### config.mk
export PLATFORM = asap7
export DESIGN_NAME = gsu_cache_ctrl
export DESIGN_NICKNAME = d
export VERILOG_FILES = /design/src/rtl/gsu_cache_ctrl.sv
export SDC_FILE = /design/constraint.sdc
export NUM_CORES = 1
export LEC_CHECK = 0
export ABC_AREA = 1
export ABC_CLOCK_PERIOD_IN_PS = 590
export CAP_MARGIN = 20
export CORE_MARGIN = 1
export CORE_UTILIZATION = 50
export CORNER = BC
export CTS_CLUSTER_DIAMETER = 20
export CTS_CLUSTER_SIZE = 12
export DETAILED_ROUTE_END_ITERATION = 8
export DONT_BUFFER_PORTS = 1
export GPL_TIMING_DRIVEN = 0
export PLACE_DENSITY = 0.71
export REMOVE_ABC_BUFFERS = 1
export SKIP_CTS_REPAIR_TIMING = 1
export SYNTH_ARGS = -nofsm -noshare
export SYNTH_HDL_FRONTEND = slang
export SYNTH_SLANG_ARGS = --single-unit
### constraint.sdc
# times in ps, capacitances in fF
create_clock -name clkin -period 590 [get_ports clkin]
set_clock_uncertainty 20 [all_clocks]
set_input_delay 88.5 -clock clkin [delete_from_list [all_inputs] [get_ports clkin]]
set_output_delay 88.5 -clock clkin [all_outputs]
set_load 5 [all_outputs]
### src/rtl/gsu_cache_ctrl.sv
// gsu_cache_ctrl -- sequencer for the 512-byte GSU instruction cache
//
// Purpose:
//   Resolves GSU opcode fetches against a 32 x 16-byte cache that is windowed
//   by CBR. A hit reads the gsu_cache RAM. A miss fills the whole line from
//   Game Pak ROM, answers the fetch, and then marks the line valid. A fetch
//   outside the window is served straight from ROM and leaves the cache alone.
//   Also handles CBR loads, flag flushes and SNES-side cache writes made while
//   the GSU is stopped.
//
// Ports:
//   clkin, RESET              clock, asynchronous active-high reset
//   go                        SFR G flag; fetches are accepted only while high
//   fetch_req/addr/ack/data   GSU opcode fetch handshake (ack is a 1-cycle pulse)
//   cbr_load, cbr_in          load CBR (low nibble forced to 0) and clear flags
//   flush                     clear all line flags, CBR unchanged
//   snes_we/addr/wdata        SNES write into the cache while the GSU is stopped
//   rom_req/addr/ack/data     ROM read port toward the bus arbiter
//   cache_addr/din/we/dout    gsu_cache port A (read data has 1-cycle latency)
//   cbr, cache_flags          current CBR and per-line valid flags
//
// Build option:
//   GSU_CACHE_STATS_EN  adds saturating hit_cnt / miss_cnt outputs.

module gsu_cache_ctrl #(
    parameter int NUM_LINES  = 32,
    parameter int LINE_BYTES = 16,
    parameter int CACHE_AW   = 9
) (
    input  logic                 clkin,
    input  logic                 RESET,
    input  logic                 go,
    input  logic                 fetch_req,
    input  logic [23:0]          fetch_addr,
    output logic                 fetch_ack,
    output logic [7:0]           fetch_data,
    input  logic                 cbr_load,
    input  logic [15:0]          cbr_in,
    input  logic                 flush,
    input  logic                 snes_we,
    input  logic [CACHE_AW-1:0]  snes_addr,
    input  logic [7:0]           snes_wdata,
    output logic                 rom_req,
    output logic [23:0]          rom_addr,
    input  logic                 rom_ack,
    input  logic [7:0]           rom_data,
    output logic [CACHE_AW-1:0]  cache_addr,
    output logic [7:0]           cache_din,
    output logic                 cache_we,
    input  logic [7:0]           cache_dout,
    output logic [15:0]          cbr,
`ifdef GSU_CACHE_STATS_EN
    output logic [15:0]          hit_cnt,
    output logic [15:0]          miss_cnt,
`endif
    output logic [NUM_LINES-1:0] cache_flags
);

    localparam int LW = $clog2(NUM_LINES);
    localparam int BW = $clog2(LINE_BYTES);

    typedef enum logic [2:0] {
        IDLE,
        HIT_RD,
        FILL_REQ,
        FILL_WR,
        FILL_DONE,
        UNC_REQ
    } state_t;

    state_t               state_q, state_d;
    logic [15:0]          cbr_q;
    logic [NUM_LINES-1:0] flags_q;
    logic [LW-1:0]        line_q;      // cache line being filled
    logic [15-BW:0]       base_q;      // line base address above the byte offset
    logic [7:0]           bank_q;      // PBR of the fetch being filled
    logic [BW-1:0]        beat_q;      // byte of the line currently transferred
    logic [BW-1:0]        byte_sel_q;  // byte the GSU actually asked for
    logic [7:0]           rom_byte_q;  // ROM byte waiting to be written
    logic [7:0]           result_q;    // fetch answer collected during a fill
    logic [7:0]           hit_data_q;  // fetch answer read from the cache
    logic                 ack_q;       // hit answer pending this cycle
    logic                 stale_q;     // flags were cleared while this fill ran

    logic [15:0]          off;
    logic                 in_window;
    logic [LW-1:0]        off_line;
    logic                 clear;
    logic                 snes_ok;
    logic                 fill_start;
    logic                 unused_cbr_low;

    // Window test: offset from CBR with 16-bit wrap-around.
    assign off        = fetch_addr[15:0] - cbr_q;
    assign in_window  = (off[15:CACHE_AW] == '0);
    assign off_line   = off[CACHE_AW-1:BW];
    assign clear      = cbr_load | flush;
    assign snes_ok    = snes_we && !go && (state_q == IDLE);
    assign fill_start = (state_q == IDLE) && (state_d == FILL_REQ);

    // The low nibble of CBR is hard-wired to zero.
    assign unused_cbr_low = ^cbr_in[3:0];

    assign cbr         = cbr_q;
    assign cache_flags = flags_q;

    // NOTE: state and datapath registers use non-blocking assignments so every
    // flop samples the values from before the edge, independent of block order.
    always_ff @(posedge clkin or posedge RESET) begin
        if (RESET) state_q <= IDLE;
        else       state_q <= state_d;
    end

    // NOTE: every combinational output gets a default before the case statement;
    // a path that left one unassigned would infer a latch.
    always_comb begin
        state_d    = state_q;
        fetch_ack  = 1'b0;
        fetch_data = '0;
        rom_req    = 1'b0;
        rom_addr   = '0;
        cache_addr = '0;
        cache_din  = '0;
        cache_we   = 1'b0;

        case (state_q)
            IDLE: begin
                // A hit answer is presented here, one cycle after HIT_RD, while
                // the requester is still holding fetch_req; do not re-accept it.
                if (ack_q) begin
                    fetch_ack  = 1'b1;
                    fetch_data = hit_data_q;
                end
                if (go) begin
                    if (fetch_req && !ack_q) begin
                        if (!in_window) begin
                            state_d = UNC_REQ;
                        end else if (flags_q[off_line]) begin
                            cache_addr = off[CACHE_AW-1:0];
                            state_d    = HIT_RD;
                        end else begin
                            state_d = FILL_REQ;
                        end
                    end
                end else if (snes_we) begin
                    cache_we   = 1'b1;
                    cache_addr = snes_addr;
                    cache_din  = snes_wdata;
                end
            end

            // RAM output for the address driven in IDLE becomes valid here.
            HIT_RD: state_d = IDLE;

            FILL_REQ: begin
                rom_req  = 1'b1;
                rom_addr = {bank_q, base_q, beat_q};
                if (rom_ack) state_d = FILL_WR;
            end

            FILL_WR: begin
                cache_we   = 1'b1;
                cache_addr = {line_q, beat_q};
                cache_din  = rom_byte_q;
                state_d    = (beat_q == BW'(LINE_BYTES - 1)) ? FILL_DONE : FILL_REQ;
            end

            FILL_DONE: begin
                fetch_ack  = 1'b1;
                fetch_data = result_q;
                state_d    = IDLE;
            end

            UNC_REQ: begin
                rom_req  = 1'b1;
                rom_addr = fetch_addr;
                if (rom_ack) begin
                    fetch_ack  = 1'b1;
                    fetch_data = rom_data;
                    state_d    = IDLE;
                end
            end

            default: state_d = IDLE;
        endcase
    end

    always_ff @(posedge clkin or posedge RESET) begin
        if (RESET) begin
            cbr_q      <= '0;
            flags_q    <= '0;
            line_q     <= '0;
            base_q     <= '0;
            bank_q     <= '0;
            beat_q     <= '0;
            byte_sel_q <= '0;
            rom_byte_q <= '0;
            result_q   <= '0;
            hit_data_q <= '0;
            ack_q      <= 1'b0;
            stale_q    <= 1'b0;
        end else begin
            ack_q <= (state_q == HIT_RD);
            if (state_q == HIT_RD) hit_data_q <= cache_dout;

            if (fill_start) begin
                line_q     <= off_line;
                base_q     <= fetch_addr[15:BW];
                bank_q     <= fetch_addr[23:16];
                byte_sel_q <= off[BW-1:0];
                beat_q     <= '0;
            end

            if (state_q == FILL_REQ && rom_ack) rom_byte_q <= rom_data;

            if (state_q == FILL_WR) begin
                if (beat_q == byte_sel_q) result_q <= rom_byte_q;
                beat_q <= beat_q + 1'b1;
            end

            // A clear at acceptance or at any point of the fill means the line
            // was filled against flags (and possibly a CBR) that no longer hold.
            if (fill_start)  stale_q <= clear;
            else if (clear)  stale_q <= 1'b1;

            if (cbr_load) cbr_q <= {cbr_in[15:4], 4'h0};

            // Clear has priority over both ways of setting a flag.
            if (clear) begin
                flags_q <= '0;
            end else begin
                if (state_q == FILL_DONE && !stale_q) flags_q[line_q] <= 1'b1;
                if (snes_ok && (snes_addr[BW-1:0] == BW'(LINE_BYTES - 1)))
                    flags_q[snes_addr[CACHE_AW-1:BW]] <= 1'b1;
            end
        end
    end

`ifdef GSU_CACHE_STATS_EN
    always_ff @(posedge clkin or posedge RESET) begin
        if (RESET) begin
            hit_cnt  <= '0;
            miss_cnt <= '0;
        end else if (cbr_load) begin
            hit_cnt  <= '0;
            miss_cnt <= '0;
        end else begin
            if (state_q == HIT_RD && hit_cnt != 16'hFFFF) hit_cnt  <= hit_cnt + 16'd1;
            if (fill_start && miss_cnt != 16'hFFFF)       miss_cnt <= miss_cnt + 16'd1;
        end
    end
`endif

endmodule

Word-level counts from Yosys, hierarchy flattened
Cells that the tools add are included.
{"block": "classes", "add_sub_neg": 2, "order_cmp": 5, "n_eq_ne": 9, "muxes": 42, "n_bitwise": 3, "reduce_logical": 18}
{"op": "32-bit two-way mux", "count": 4}
{"op": "32-bit bitwise OR", "count": 2}
{"op": "24-bit one-hot mux with 2 select lines", "count": 1}
{"op": "9-bit two-way mux", "count": 5}
{"op": "8-bit two-way mux", "count": 4}
{"op": "8-bit one-hot mux with 3 select lines", "count": 1}
{"op": "5-bit by 6-bit less-than comparator with 1-bit output, second input constant", "count": 3}
{"op": "3-bit two-way mux", "count": 6}
{"op": "9-bit one-hot mux with 2 select lines", "count": 1}
{"op": "8-bit one-hot mux with 2 select lines", "count": 1}
{"op": "16-bit subtractor", "count": 1}
{"op": "3-bit one-hot mux with 4 select lines", "count": 1}
{"op": "1-bit demux with 5-bit select", "count": 2}
{"op": "5-bit by 1-bit greater-or-equal comparator with 1-bit output, second input constant", "count": 2}
{"op": "1-bit two-way mux", "count": 10}
{"op": "3-bit by 2-bit == test with 1-bit output, second input constant", "count": 3}
{"op": "1-bit logical AND", "count": 9}
{"op": "4-bit == test, second input constant", "count": 2}
{"op": "4-bit two-way mux", "count": 2}
{"op": "7-bit zero test", "count": 1}
{"op": "3-bit == test, second input constant", "count": 2}
{"op": "1-bit binary-select mux with 5-bit select", "count": 1}
{"op": "4-bit by 1-bit adder with 4-bit output, second input constant", "count": 1}
{"op": "4-bit == test", "count": 1}
{"op": "10 further kinds", "count": 13}
{"block": "word_totals", "regBits": 106, "in_bits": 81, "out_inout_bits": 100, "elab_cells": 92}

Depth between registers and ports, before layout
Gate-level depths: netlist of the first run.
{"block": "depth", "word_depth": 12, "ltp_mapped": 16, "mapped_depth_nobuf": 15}

Worst setup path before layout of the first run
Ideal clock, no wire load.
{"block": "synth_path", "path_kind": "input to output", "start": "in fetch_addr[4]", "end": "out cache_addr[7]", "arrival_time_ps": 365.6, "required_time_ps": 481.5, "setup_slack_ps": 115.9, "path_stages": 14, "n_path_buf": 2, "cell_sequence": "INVx1 -> NAND2x2 -> FAx1 -> INVx1 -> BUFx2 -> AO21x1 -> AO21x1 -> AO21x1 -> AOI21x1 -> OAI21x1 -> NAND2x2 -> BUFx3 -> NAND2x1 -> OAI21x1"}
{"block": "synth_via", "elab_chain_cells": 8, "word_cells_on_any_way": 9, "classes_between": "1 x add/sub; 7 x mux; 1 x reduce/logical"}
{"item": "start, declared", "line": "34", "text": "input logic [23:0] fetch_addr,"}
{"item": "16-bit subtractor *", "line": "94", "text": "assign off = fetch_addr[15:0] - cbr_q;"}
{"item": "1-bit binary-select mux with 5-bit select", "line": "138", "text": "end else if (flags_q[off_line]) begin"}
{"item": "1-bit two-way mux (implied by the code)", "line": "138"}
{"item": "9-bit two-way mux", "line": "138"}
{"item": "9-bit two-way mux *", "line": "136", "text": "if (!in_window) begin"}
{"item": "9-bit two-way mux *", "line": "135", "text": "if (fetch_req && !ack_q) begin"}
{"item": "9-bit two-way mux *", "line": "134", "text": "if (go) begin"}
{"item": "9-bit one-hot mux with 2 select lines *", "line": "126", "text": "case (state_q)"}
{"item": "end, declared", "line": "47", "text": "output logic [CACHE_AW-1:0] cache_addr,"}
Every way passes the cells marked *; elsewhere a longest branch is shown, timed or not. The select of a mux whose other input is x is not followed.

Worst setup path after layout of the first run
{"block": "layout_path", "start": "reg cbr_q[4] (netlist: cbr[4])", "end": "out cache_addr[2]"}
{"block": "layout_via", "elab_chain_cells": 8, "word_cells_on_any_way": 9, "classes_between": "1 x add/sub; 7 x mux; 1 x reduce/logical"}
{"item": "start, declared", "line": "72", "text": "logic [15:0] cbr_q;"}
{"item": "start signal, assigned", "line": "226", "text": "if (cbr_load) cbr_q <= {cbr_in[15:4], 4'h0};"}
{"item": "16-bit subtractor *", "line": "94"}
{"item": "1-bit binary-select mux with 5-bit select", "line": "138"}
{"item": "1-bit two-way mux (implied by the code)", "line": "138"}
{"item": "9-bit two-way mux", "line": "138"}
{"item": "9-bit two-way mux *", "line": "136"}
{"item": "9-bit two-way mux *", "line": "135"}
{"item": "9-bit two-way mux *", "line": "134"}
{"item": "9-bit one-hot mux with 2 select lines *", "line": "126"}
Marked as above.

==> results of run 1 <==
sequential cells by signal, summed over array words and instances, names as in the netlist:
signal and flops:
line_q 5, byte_sel_q 4, beat_q 4, cbr 12
ack_q 1, state_q 3, base_q 12, rom_byte_q 8
result_q 8, stale_q 1, hit_data_q 8, cache_flags 32
bank_q 8
metal layers:
layer | share of wire | vias up | global-route usage
M4 | 0.14 | 130 | 0.0391
M5 | 0.059 | 0 | 0.0380
M3 | 0.47 | 607 | 0.211
M1 | - | 2759 | -
M7 | 0 | - | 0
M2 | 0.33 | 4127 | 0.246
M6 | 0 | 0 | 0
layout by cell type (no fill, tap or decap), drive strengths merged:
cell and count:
INV 156, AO21 129, DFFASRHQN 106, TIEHI 106, OAI21 84, NOR2 55
AND3 49, NAND2 44, AND2 38, AO32 24, AOI21 18, XOR2 17
BUF 16, XNOR2 11, AO221 9, AOI22 9, AO22 8, NAND3 5
OA21 4, TIELO 4, AND5 3, MAJ 3, AND4 3, OR5 1
OR4 1, OR2 1, OR3 1, FA 1, CKINVDC 1
how the worst max path moves through the flow:
stage                     cells after the start             to  slack [ps]
after floorplan                              12  cache_addr[0]          74
after global placement                       12  cache_addr[2]          -9
after detailed placement                     12  cache_addr[2]         -12
after CTS                                    12  cache_addr[2]         -47
after global routing                         12  cache_addr[2]          29
final                                        12  cache_addr[2]          48
worst reg2reg max path, stage delays in order, from the launching register on:
cell and delay, ps:
DFFASRHQNx1_ASAP7_75t_R 58, INVx2_ASAP7_75t_R 21, NAND2x2_ASAP7_75t_R 19, FAx1_ASAP7_75t_R 44, INVx1_ASAP7_75t_R 49, AO21x1_ASAP7_75t_R 28
AO21x1_ASAP7_75t_R 16, AO21x1_ASAP7_75t_R 18, AOI21x1_ASAP7_75t_R 11, OAI21x1_ASAP7_75t_R 18, NAND2x2_ASAP7_75t_R 45, INVx1_ASAP7_75t_R 35
NAND2x2_ASAP7_75t_R 69, OAI21x1_ASAP7_75t_R 21
cell type report:
cell class | instances | area [sq um]
Clock buffer | 12 | 1.46
Clock inverter | 4 | 0.583
Fill cell | 1179 | 93.7
Inverter | 153 | 6.81
Multi-Input combinational cell | 518 | 53.8
Sequential cell | 106 | 40.2
Tap cell | 106 | 3.09
Tie cell | 110 | 4.81
Timing Repair Buffer | 4 | 1.05
power by group through the flow:
| stage | logic (mW) | clock network, mW | registers, mW |
|---|---|---|---|
| after detailed placement | 0.281 | 0 | 0.251 |
| final | 0.283 | 0.164 | 0.245 |
| after global placement | 0.276 | 0 | 0.252 |
| after global routing | 0.296 | 0.172 | 0.248 |
| after floorplan | 0.249 | 0 | 0.249 |
| after CTS | 0.281 | 0.165 | 0.245 |
kinds of logic (layout without fill, tap and decap cells):
| family | after synthesis | count (layout) | share of synthesized area |
|---|---|---|---|
| other cells | 2 | 110 | 0.000841 |
| buf+inv | 193 | 173 | 0.0974 |
| flops | 106 | 106 | 0.386 |
| fa+ha+maj | 4 | 4 | 0.00575 |
| compound gates | 285 | 285 | 0.289 |
| xor+xnor | 28 | 28 | 0.0436 |
| simple gates | 200 | 201 | 0.177 |
metrics by stage:
stage	TNS [ps]	setup WS, ps
4_1_cts	-316	-46.7
3_5_place_dp	-108	-12.0
5_1_grt	0	29.5
2_1_floorplan	0	73.6
3_3_place_gp	-44.0	-9.46
6_report	0	47.7
==> summary.md, run 1 <==
| Metric | Value |
|---|---|
| Result of the run | complete, no violations |
| Clock buffers created by TritonCTS | 9 |
| Standard cell with the maximum stage delay on the critical path | DFFASRHQNx1_ASAP7_75t_R |
| Area after DPL | 110 sq um |
| Clock edge transition at the registers on the reported setup and hold paths | 25 ps |
| Vertical extent of the die | 16.4 um |
| Setup violations, final | 0 |
| # nets final | 984 |
| Worst hold margin | 13.2 ps |
| Net switching share of the total power | 0.446 |
| Congestion Overflow GR | 0 |
| Post-route total power | 0.692 mW |
| Hold Startpoint | fetch_addr[12] |
| Quantity of I/O buffers inserted on ports | 0 |
| Logic pwr share | 0.409 |
| Arrival time worst endpoint | 434 ps |
| Worst min-delay path endpoint | base_q[8]$_DFFE_PP0P_ |
| Total die area | 270 sq um |
| Critical Path Start | cbr[4]$_DFFE_PP0P_ |
| TritonCTS clock tree | built |
| Design Area, Final | 112 sq um |
| Vias after detailed routing | 7623 |
| Power dissipated by switching net loads | 0.308 mW |
| Clk Latency, worst-skew pair | 52 ps |
| Biggest cell delay along the critical path | 58 ps |
| Async set-reset flop share out of synthesis | 1.00 |
| Area of the mapped netlist | 104 sq um |
| Cells on worst reg2reg path | 13 |
| Cells along the critical path | INVx2 -> NAND2x2 -> FAx1 -> INVx1 -> AO21x1 -> AO21x1 -> AO21x1 -> AOI21x1 -> OAI21x1 -> NAND2x2 -> NAND2x1 -> OAI21x1 |
| Capturing point of the worst reg2reg path | bank_q[7]$_DFFE_PP0P_ |
| Fraction of layout instances using a drive strength above 1 | 0.115 |
| Worst hold-check path type | primary input to flop |
| Max transition margin | 0.391 |
| Synth Instances | 818 |
| Clock H-tree levels | 3 |
| Count of cells along the worst hold path | 2 |
| Total wire length | 2.41 mm |
| Antenna diodes | 0 |
| Number of search-and-repair iterations in the first detailed-routing pass | 4 |
| CTS max path bufs | 2 |
| DRC | 0 |
| Post-DP HPWL | 1.75 mm |
| FF+latch count, synth | 106 |
| Routed length per placed instance | 2.38 um |
| Final Slew Violations | 0 |
| Top cells by count, synth | INVx1_ASAP7_75t_R, AO21x1_ASAP7_75t_R, DFFASRHQNx1_ASAP7_75t_R |
| Cell with the most instances after synthesis | INVx1_ASAP7_75t_R |
| Buf/Inv on CP | 2 |
| Share of power burned in the clock network | 0.236 |
| DRT M2 WL | 801 um |
| Wire length of the first global-routing pass | 3.66 mm |
| Core Footprint | 206 sq um |
| Post-Route Utilization | 0.544 |
| Layout overhead on the synthesized area | 7.50% |
| Critical R2R Launch | cbr[4]$_DFFE_PP0P_ |
| Crit Path Max Fanout | 21 |
| Family with the most delay on the worst path | compound AO/OA/AOI/OAI gates |
| Crit path time final | 542 ps |
| Number of distinct library cells after synthesis | 37 |
| Library cell used as clock root buffer | BUFx4_ASAP7_75t_R |
| Power per unit of standard cell area | 6190 nW/um^2 |
| Per-instance average area after synthesis | 0.127 sq um |
| Fmax | 1.84 GHz |
| DR iter-0 viols | 166 |
| Pin count of the biggest net entering global routing | 43 |
| Number of top-level pins | 181 |
| # clock sinks | 106 |
| Area share of the largest cell type after synthesis | 0.386 |
| Top cell by count, worst path | AO21x1_ASAP7_75t_R |
| WL M3 | 1.14 mm |
| Lkg Pwr | 57.2 nW |
| Largest voltage drop on the vdd net | 1.87 mV |
| Final std cells w/o fill | 1013 |
| Most area-hungry cell type in the Yosys netlist | DFFASRHQNx1_ASAP7_75t_R |
| Placed cell count | 995 |
| Int Pwr | 0.384 mW |
| Leading register cell type out of synthesis | DFFASRHQNx1_ASAP7_75t_R |
| Die X-Extent | 16.4 um |
| Actual transition at the worst max-transition pin | 195 ps |
| Residual antenna-violating net count after detailed routing | 0 |
| Reg-to-reg setup timing slack | 112 ps |
| MaxCap Viol Count | 0 |
| Crit path required time | 482 ps |
| Fraction of power consumed by sequential logic | 0.355 |
| Share of the clock period used by the worst path after layout | 0.919 |
| M4 WL post-DR | 329 um |
| Average via count per standard cell | 7.53 |
| Gp weighted congestion | 0.583 |
| Synth top area cells | DFFASRHQNx1_ASAP7_75t_R, AO21x1_ASAP7_75t_R, OAI21x1_ASAP7_75t_R, INVx1_ASAP7_75t_R, NOR2x1_ASAP7_75t_R |
| Setup repair after global routing missed its margin | no |
| Fin. Hold Viols | 0 |
| Vias in the first global route | 7031 |
| Sequential cell area fraction in the yosys report | 0.386 |
| Class of the most critical setup path | flop to output pin |
| Starting Density | 0.506 |
| Setup crit end kind | output pin |
| Row Count | 53 |
| Synth Warn # | 1 |
| Startpoint types | flop |
| Global routing usage summed across all routing layers | 0.108 |
Power figures use the tool's default switching activity.
==> run 2, diff against run 1 <==
--- a/config.mk
+++ b/config.mk
@@ -9,5 +9,4 @@
 export ABC_CLOCK_PERIOD_IN_PS = 590
 export CAP_MARGIN = 20
-export CORE_MARGIN = 1
 export CORE_UTILIZATION = 50
 export CORNER = BC
==> constraint.sdc (replaced) <==
# times in ps, capacitances in fF
create_clock -name clkin -period 590 [get_ports clkin]
set_clock_uncertainty 20 [all_clocks]
set_input_delay 59 -clock clkin [delete_from_list [all_inputs] [get_ports clkin]]
set_output_delay 59 -clock clkin [all_outputs]
set_load 5 [all_outputs]
==> run 2 against run 1 <==
  * Register-to-register slack hardly changed
  * Sequential power hardly changed
  * First-iteration DRC count is 7.8% lower
  * Critical path depth unchanged
  * Flip-flop and latch count did not move
  * Clock power hardly changed
  * Maximum frequency rose by 5.4%
  * Sequential share of layout area fell by 2.3 points
  * Critical endpoint unchanged
==> summary.md, run 2 (synthesized netlist as in run 1, its figures left out) <==
| Metric | Value |
|---|---|
| Result of the run | complete, no violations |
| Total wire length | 2.51 mm |
| Layout overhead on the synthesized area | 15.0% |
| Clk Latency, worst-skew pair | 52 ps |
| # clock sinks | 106 |
| Die X-Extent | 16.4 um |
| Worst hold-check path type | primary input to async pin |
| Pin count of the biggest net entering global routing | 43 |
| Total die area | 270 sq um |
| Residual antenna-violating net count after detailed routing | 0 |
| Lkg Pwr | 62.0 nW |
| Routed length per placed instance | 2.24 um |
| Actual transition at the worst max-transition pin | 192 ps |
| Cells along the critical path | INVx2 -> NAND2x2 -> FAx1 -> INVx1 -> AO21x1 -> AO21x1 -> AO21x1 -> AOI21x1 -> OAI21x1 -> NAND2x2 -> NAND2x1 -> OAI21x1 |
| Setup repair after global routing missed its margin | no |
| Largest register FFs | 32 |
| Biggest cell delay along the critical path | 58 ps |
| Final std cells w/o fill | 1120 |
| Largest voltage drop on the vdd net | 1.91 mV |
| TritonCTS clock tree | built |
| Wire length of the first global-routing pass | 3.66 mm |
| Post-route total power | 0.719 mW |
| Final Slew Violations | 0 |
| Worst hold margin | 2.10 ps |
| Starting Density | 0.506 |
| Row Count | 53 |
| Standard cell with the maximum stage delay on the critical path | DFFASRHQNx1_ASAP7_75t_R |
| Startpoint types | flop |
| Crit path time final | 515 ps |
| Arrival time worst endpoint | 436 ps |
| Antenna diodes | 0 |
| Clock H-tree levels | 3 |
| Library cell used as clock root buffer | BUFx4_ASAP7_75t_R |
| Average via count per standard cell | 7.27 |
| Share of the clock period used by the worst path after layout | 0.872 |
| Core Footprint | 206 sq um |
| Class of the most critical setup path | flop to output pin |
| DRC | 0 |
| Commonest cells after routing, fill and taps aside | INVx1_ASAP7_75t_R, AO21x1_ASAP7_75t_R, BUFx2_ASAP7_75t_R |
| Fmax | 1.94 GHz |
| Power per unit of standard cell area | 6010 nW/um^2 |
| Crit Path Max Fanout | 21 |
| Fin. Hold Viols | 0 |
| Congestion Overflow GR | 0 |
| Number of top-level pins | 181 |
| Post-DP HPWL | 1.75 mm |
| Crit path required time | 511 ps |
| Placed cell count | 995 |
| Quantity of I/O buffers inserted on ports | 0 |
| MaxCap Viol Count | 0 |
| Clock buffers created by TritonCTS | 9 |
| Number of search-and-repair iterations in the first detailed-routing pass | 6 |
| # nets final | 1091 |
| Max transition margin | 0.401 |
| Fill cells | 1152 |
| Clock edge transition at the registers on the reported setup and hold paths | 23 ps |
| Reg-to-reg setup timing slack | 112 ps |
| Vias in the first global route | 7031 |
| Vertical extent of the die | 16.4 um |
| Commonest non-fill, non-tap cell in the layout | INVx1_ASAP7_75t_R |
| Top cell by count, worst path | AO21x1_ASAP7_75t_R |
| Gp weighted congestion | 0.583 |
| DR iter-0 viols | 153 |
| Global routing usage summed across all routing layers | 0.108 |
| Fraction of layout instances using a drive strength above 1 | 0.208 |
| CTS max path bufs | 2 |
| Vias after detailed routing | 8143 |
| Setup violations, final | 0 |
| Setup crit end kind | output pin |
==> run 2: cell count changes in the layout (fill, tap and decap cells not counted) <==
| cell | delta |
|---|---|
| BUFx2_ASAP7_75t_R | +107 |
==> run 2: layer usage <==
metal  share of wire  GRT usage  vias to the layer above  routed length (um)
M1                 -          -                     2974                   -
M2              0.32      0.246                     4407                 811
M3              0.49      0.211                      636                1230
M4              0.14     0.0391                      126                 348
M5             0.049     0.0380                        0                 124
M6                 0          0                        0                   0
M7                 0          0                        -                   0
==> run 2: through the flow <==
| step | utilization | setup WS (ps) | cell area (sq um) | setup TNS [ps] |
|---|---|---|---|---|
| 3_3_place_gp | 0.528 | 22.6 | 108 | 0 |
| 4_1_cts | 0.543 | -17.2 | 112 | -79.6 |
| 3_5_place_dp | 0.533 | 19.5 | 110 | 0 |
| 6_report | 0.582 | 75.3 | 120 | 0 |
| 2_1_floorplan | - | 119 | 105 | 0 |
| 5_1_grt | 0.582 | 58.9 | 120 | 0 |
==> run 2: power breakdown <==
part | switching [mW] | internal, mW | total, mW
clock network | 0.0974 | 0.0669 | 0.164
logic | 0.193 | 0.116 | 0.309
registers | 0.0258 | 0.220 | 0.246
==> run 2: worst paths after layout <==
path	from	endpoint	cells past startpoint
max	cbr[4]$_DFFE_PP0P_	cache_addr[2]	12
min	RESET	cache_flags[2]$_DFF_PP0_	2
max reg2reg	cbr[4]$_DFFE_PP0P_	bank_q[5]$_DFFE_PP0P_	13
min reg2reg	stale_q$_DFFE_PP0P_	stale_q$_DFFE_PP0P_	1
max in group asynchronous	RESET	cbr[9]$_DFFE_PP0P_	3
min in group clkin	fetch_addr[4]	base_q[0]$_DFFE_PP0P_	3
==> run 2: worst max-delay path: cells and delay by family (launching register included) <==
kind,cells,cell delay [ps]
simple gates,3,78
fa+ha+maj,1,44
compound gates,6,114
flops,1,58
buf+inv,2,70
==> run 2: cell type report <==
class,count,area (sq um),area share
tap,106,3.09,0.0258
multi-input combinational,518,53.8,0.450
timing repair buffer,111,8.85,0.0740
clock buffer,12,1.46,0.0122
clock inverter,4,0.583,0.00488
inverter,153,6.81,0.0569
tie,110,4.81,0.0402
sequential,106,40.2,0.336
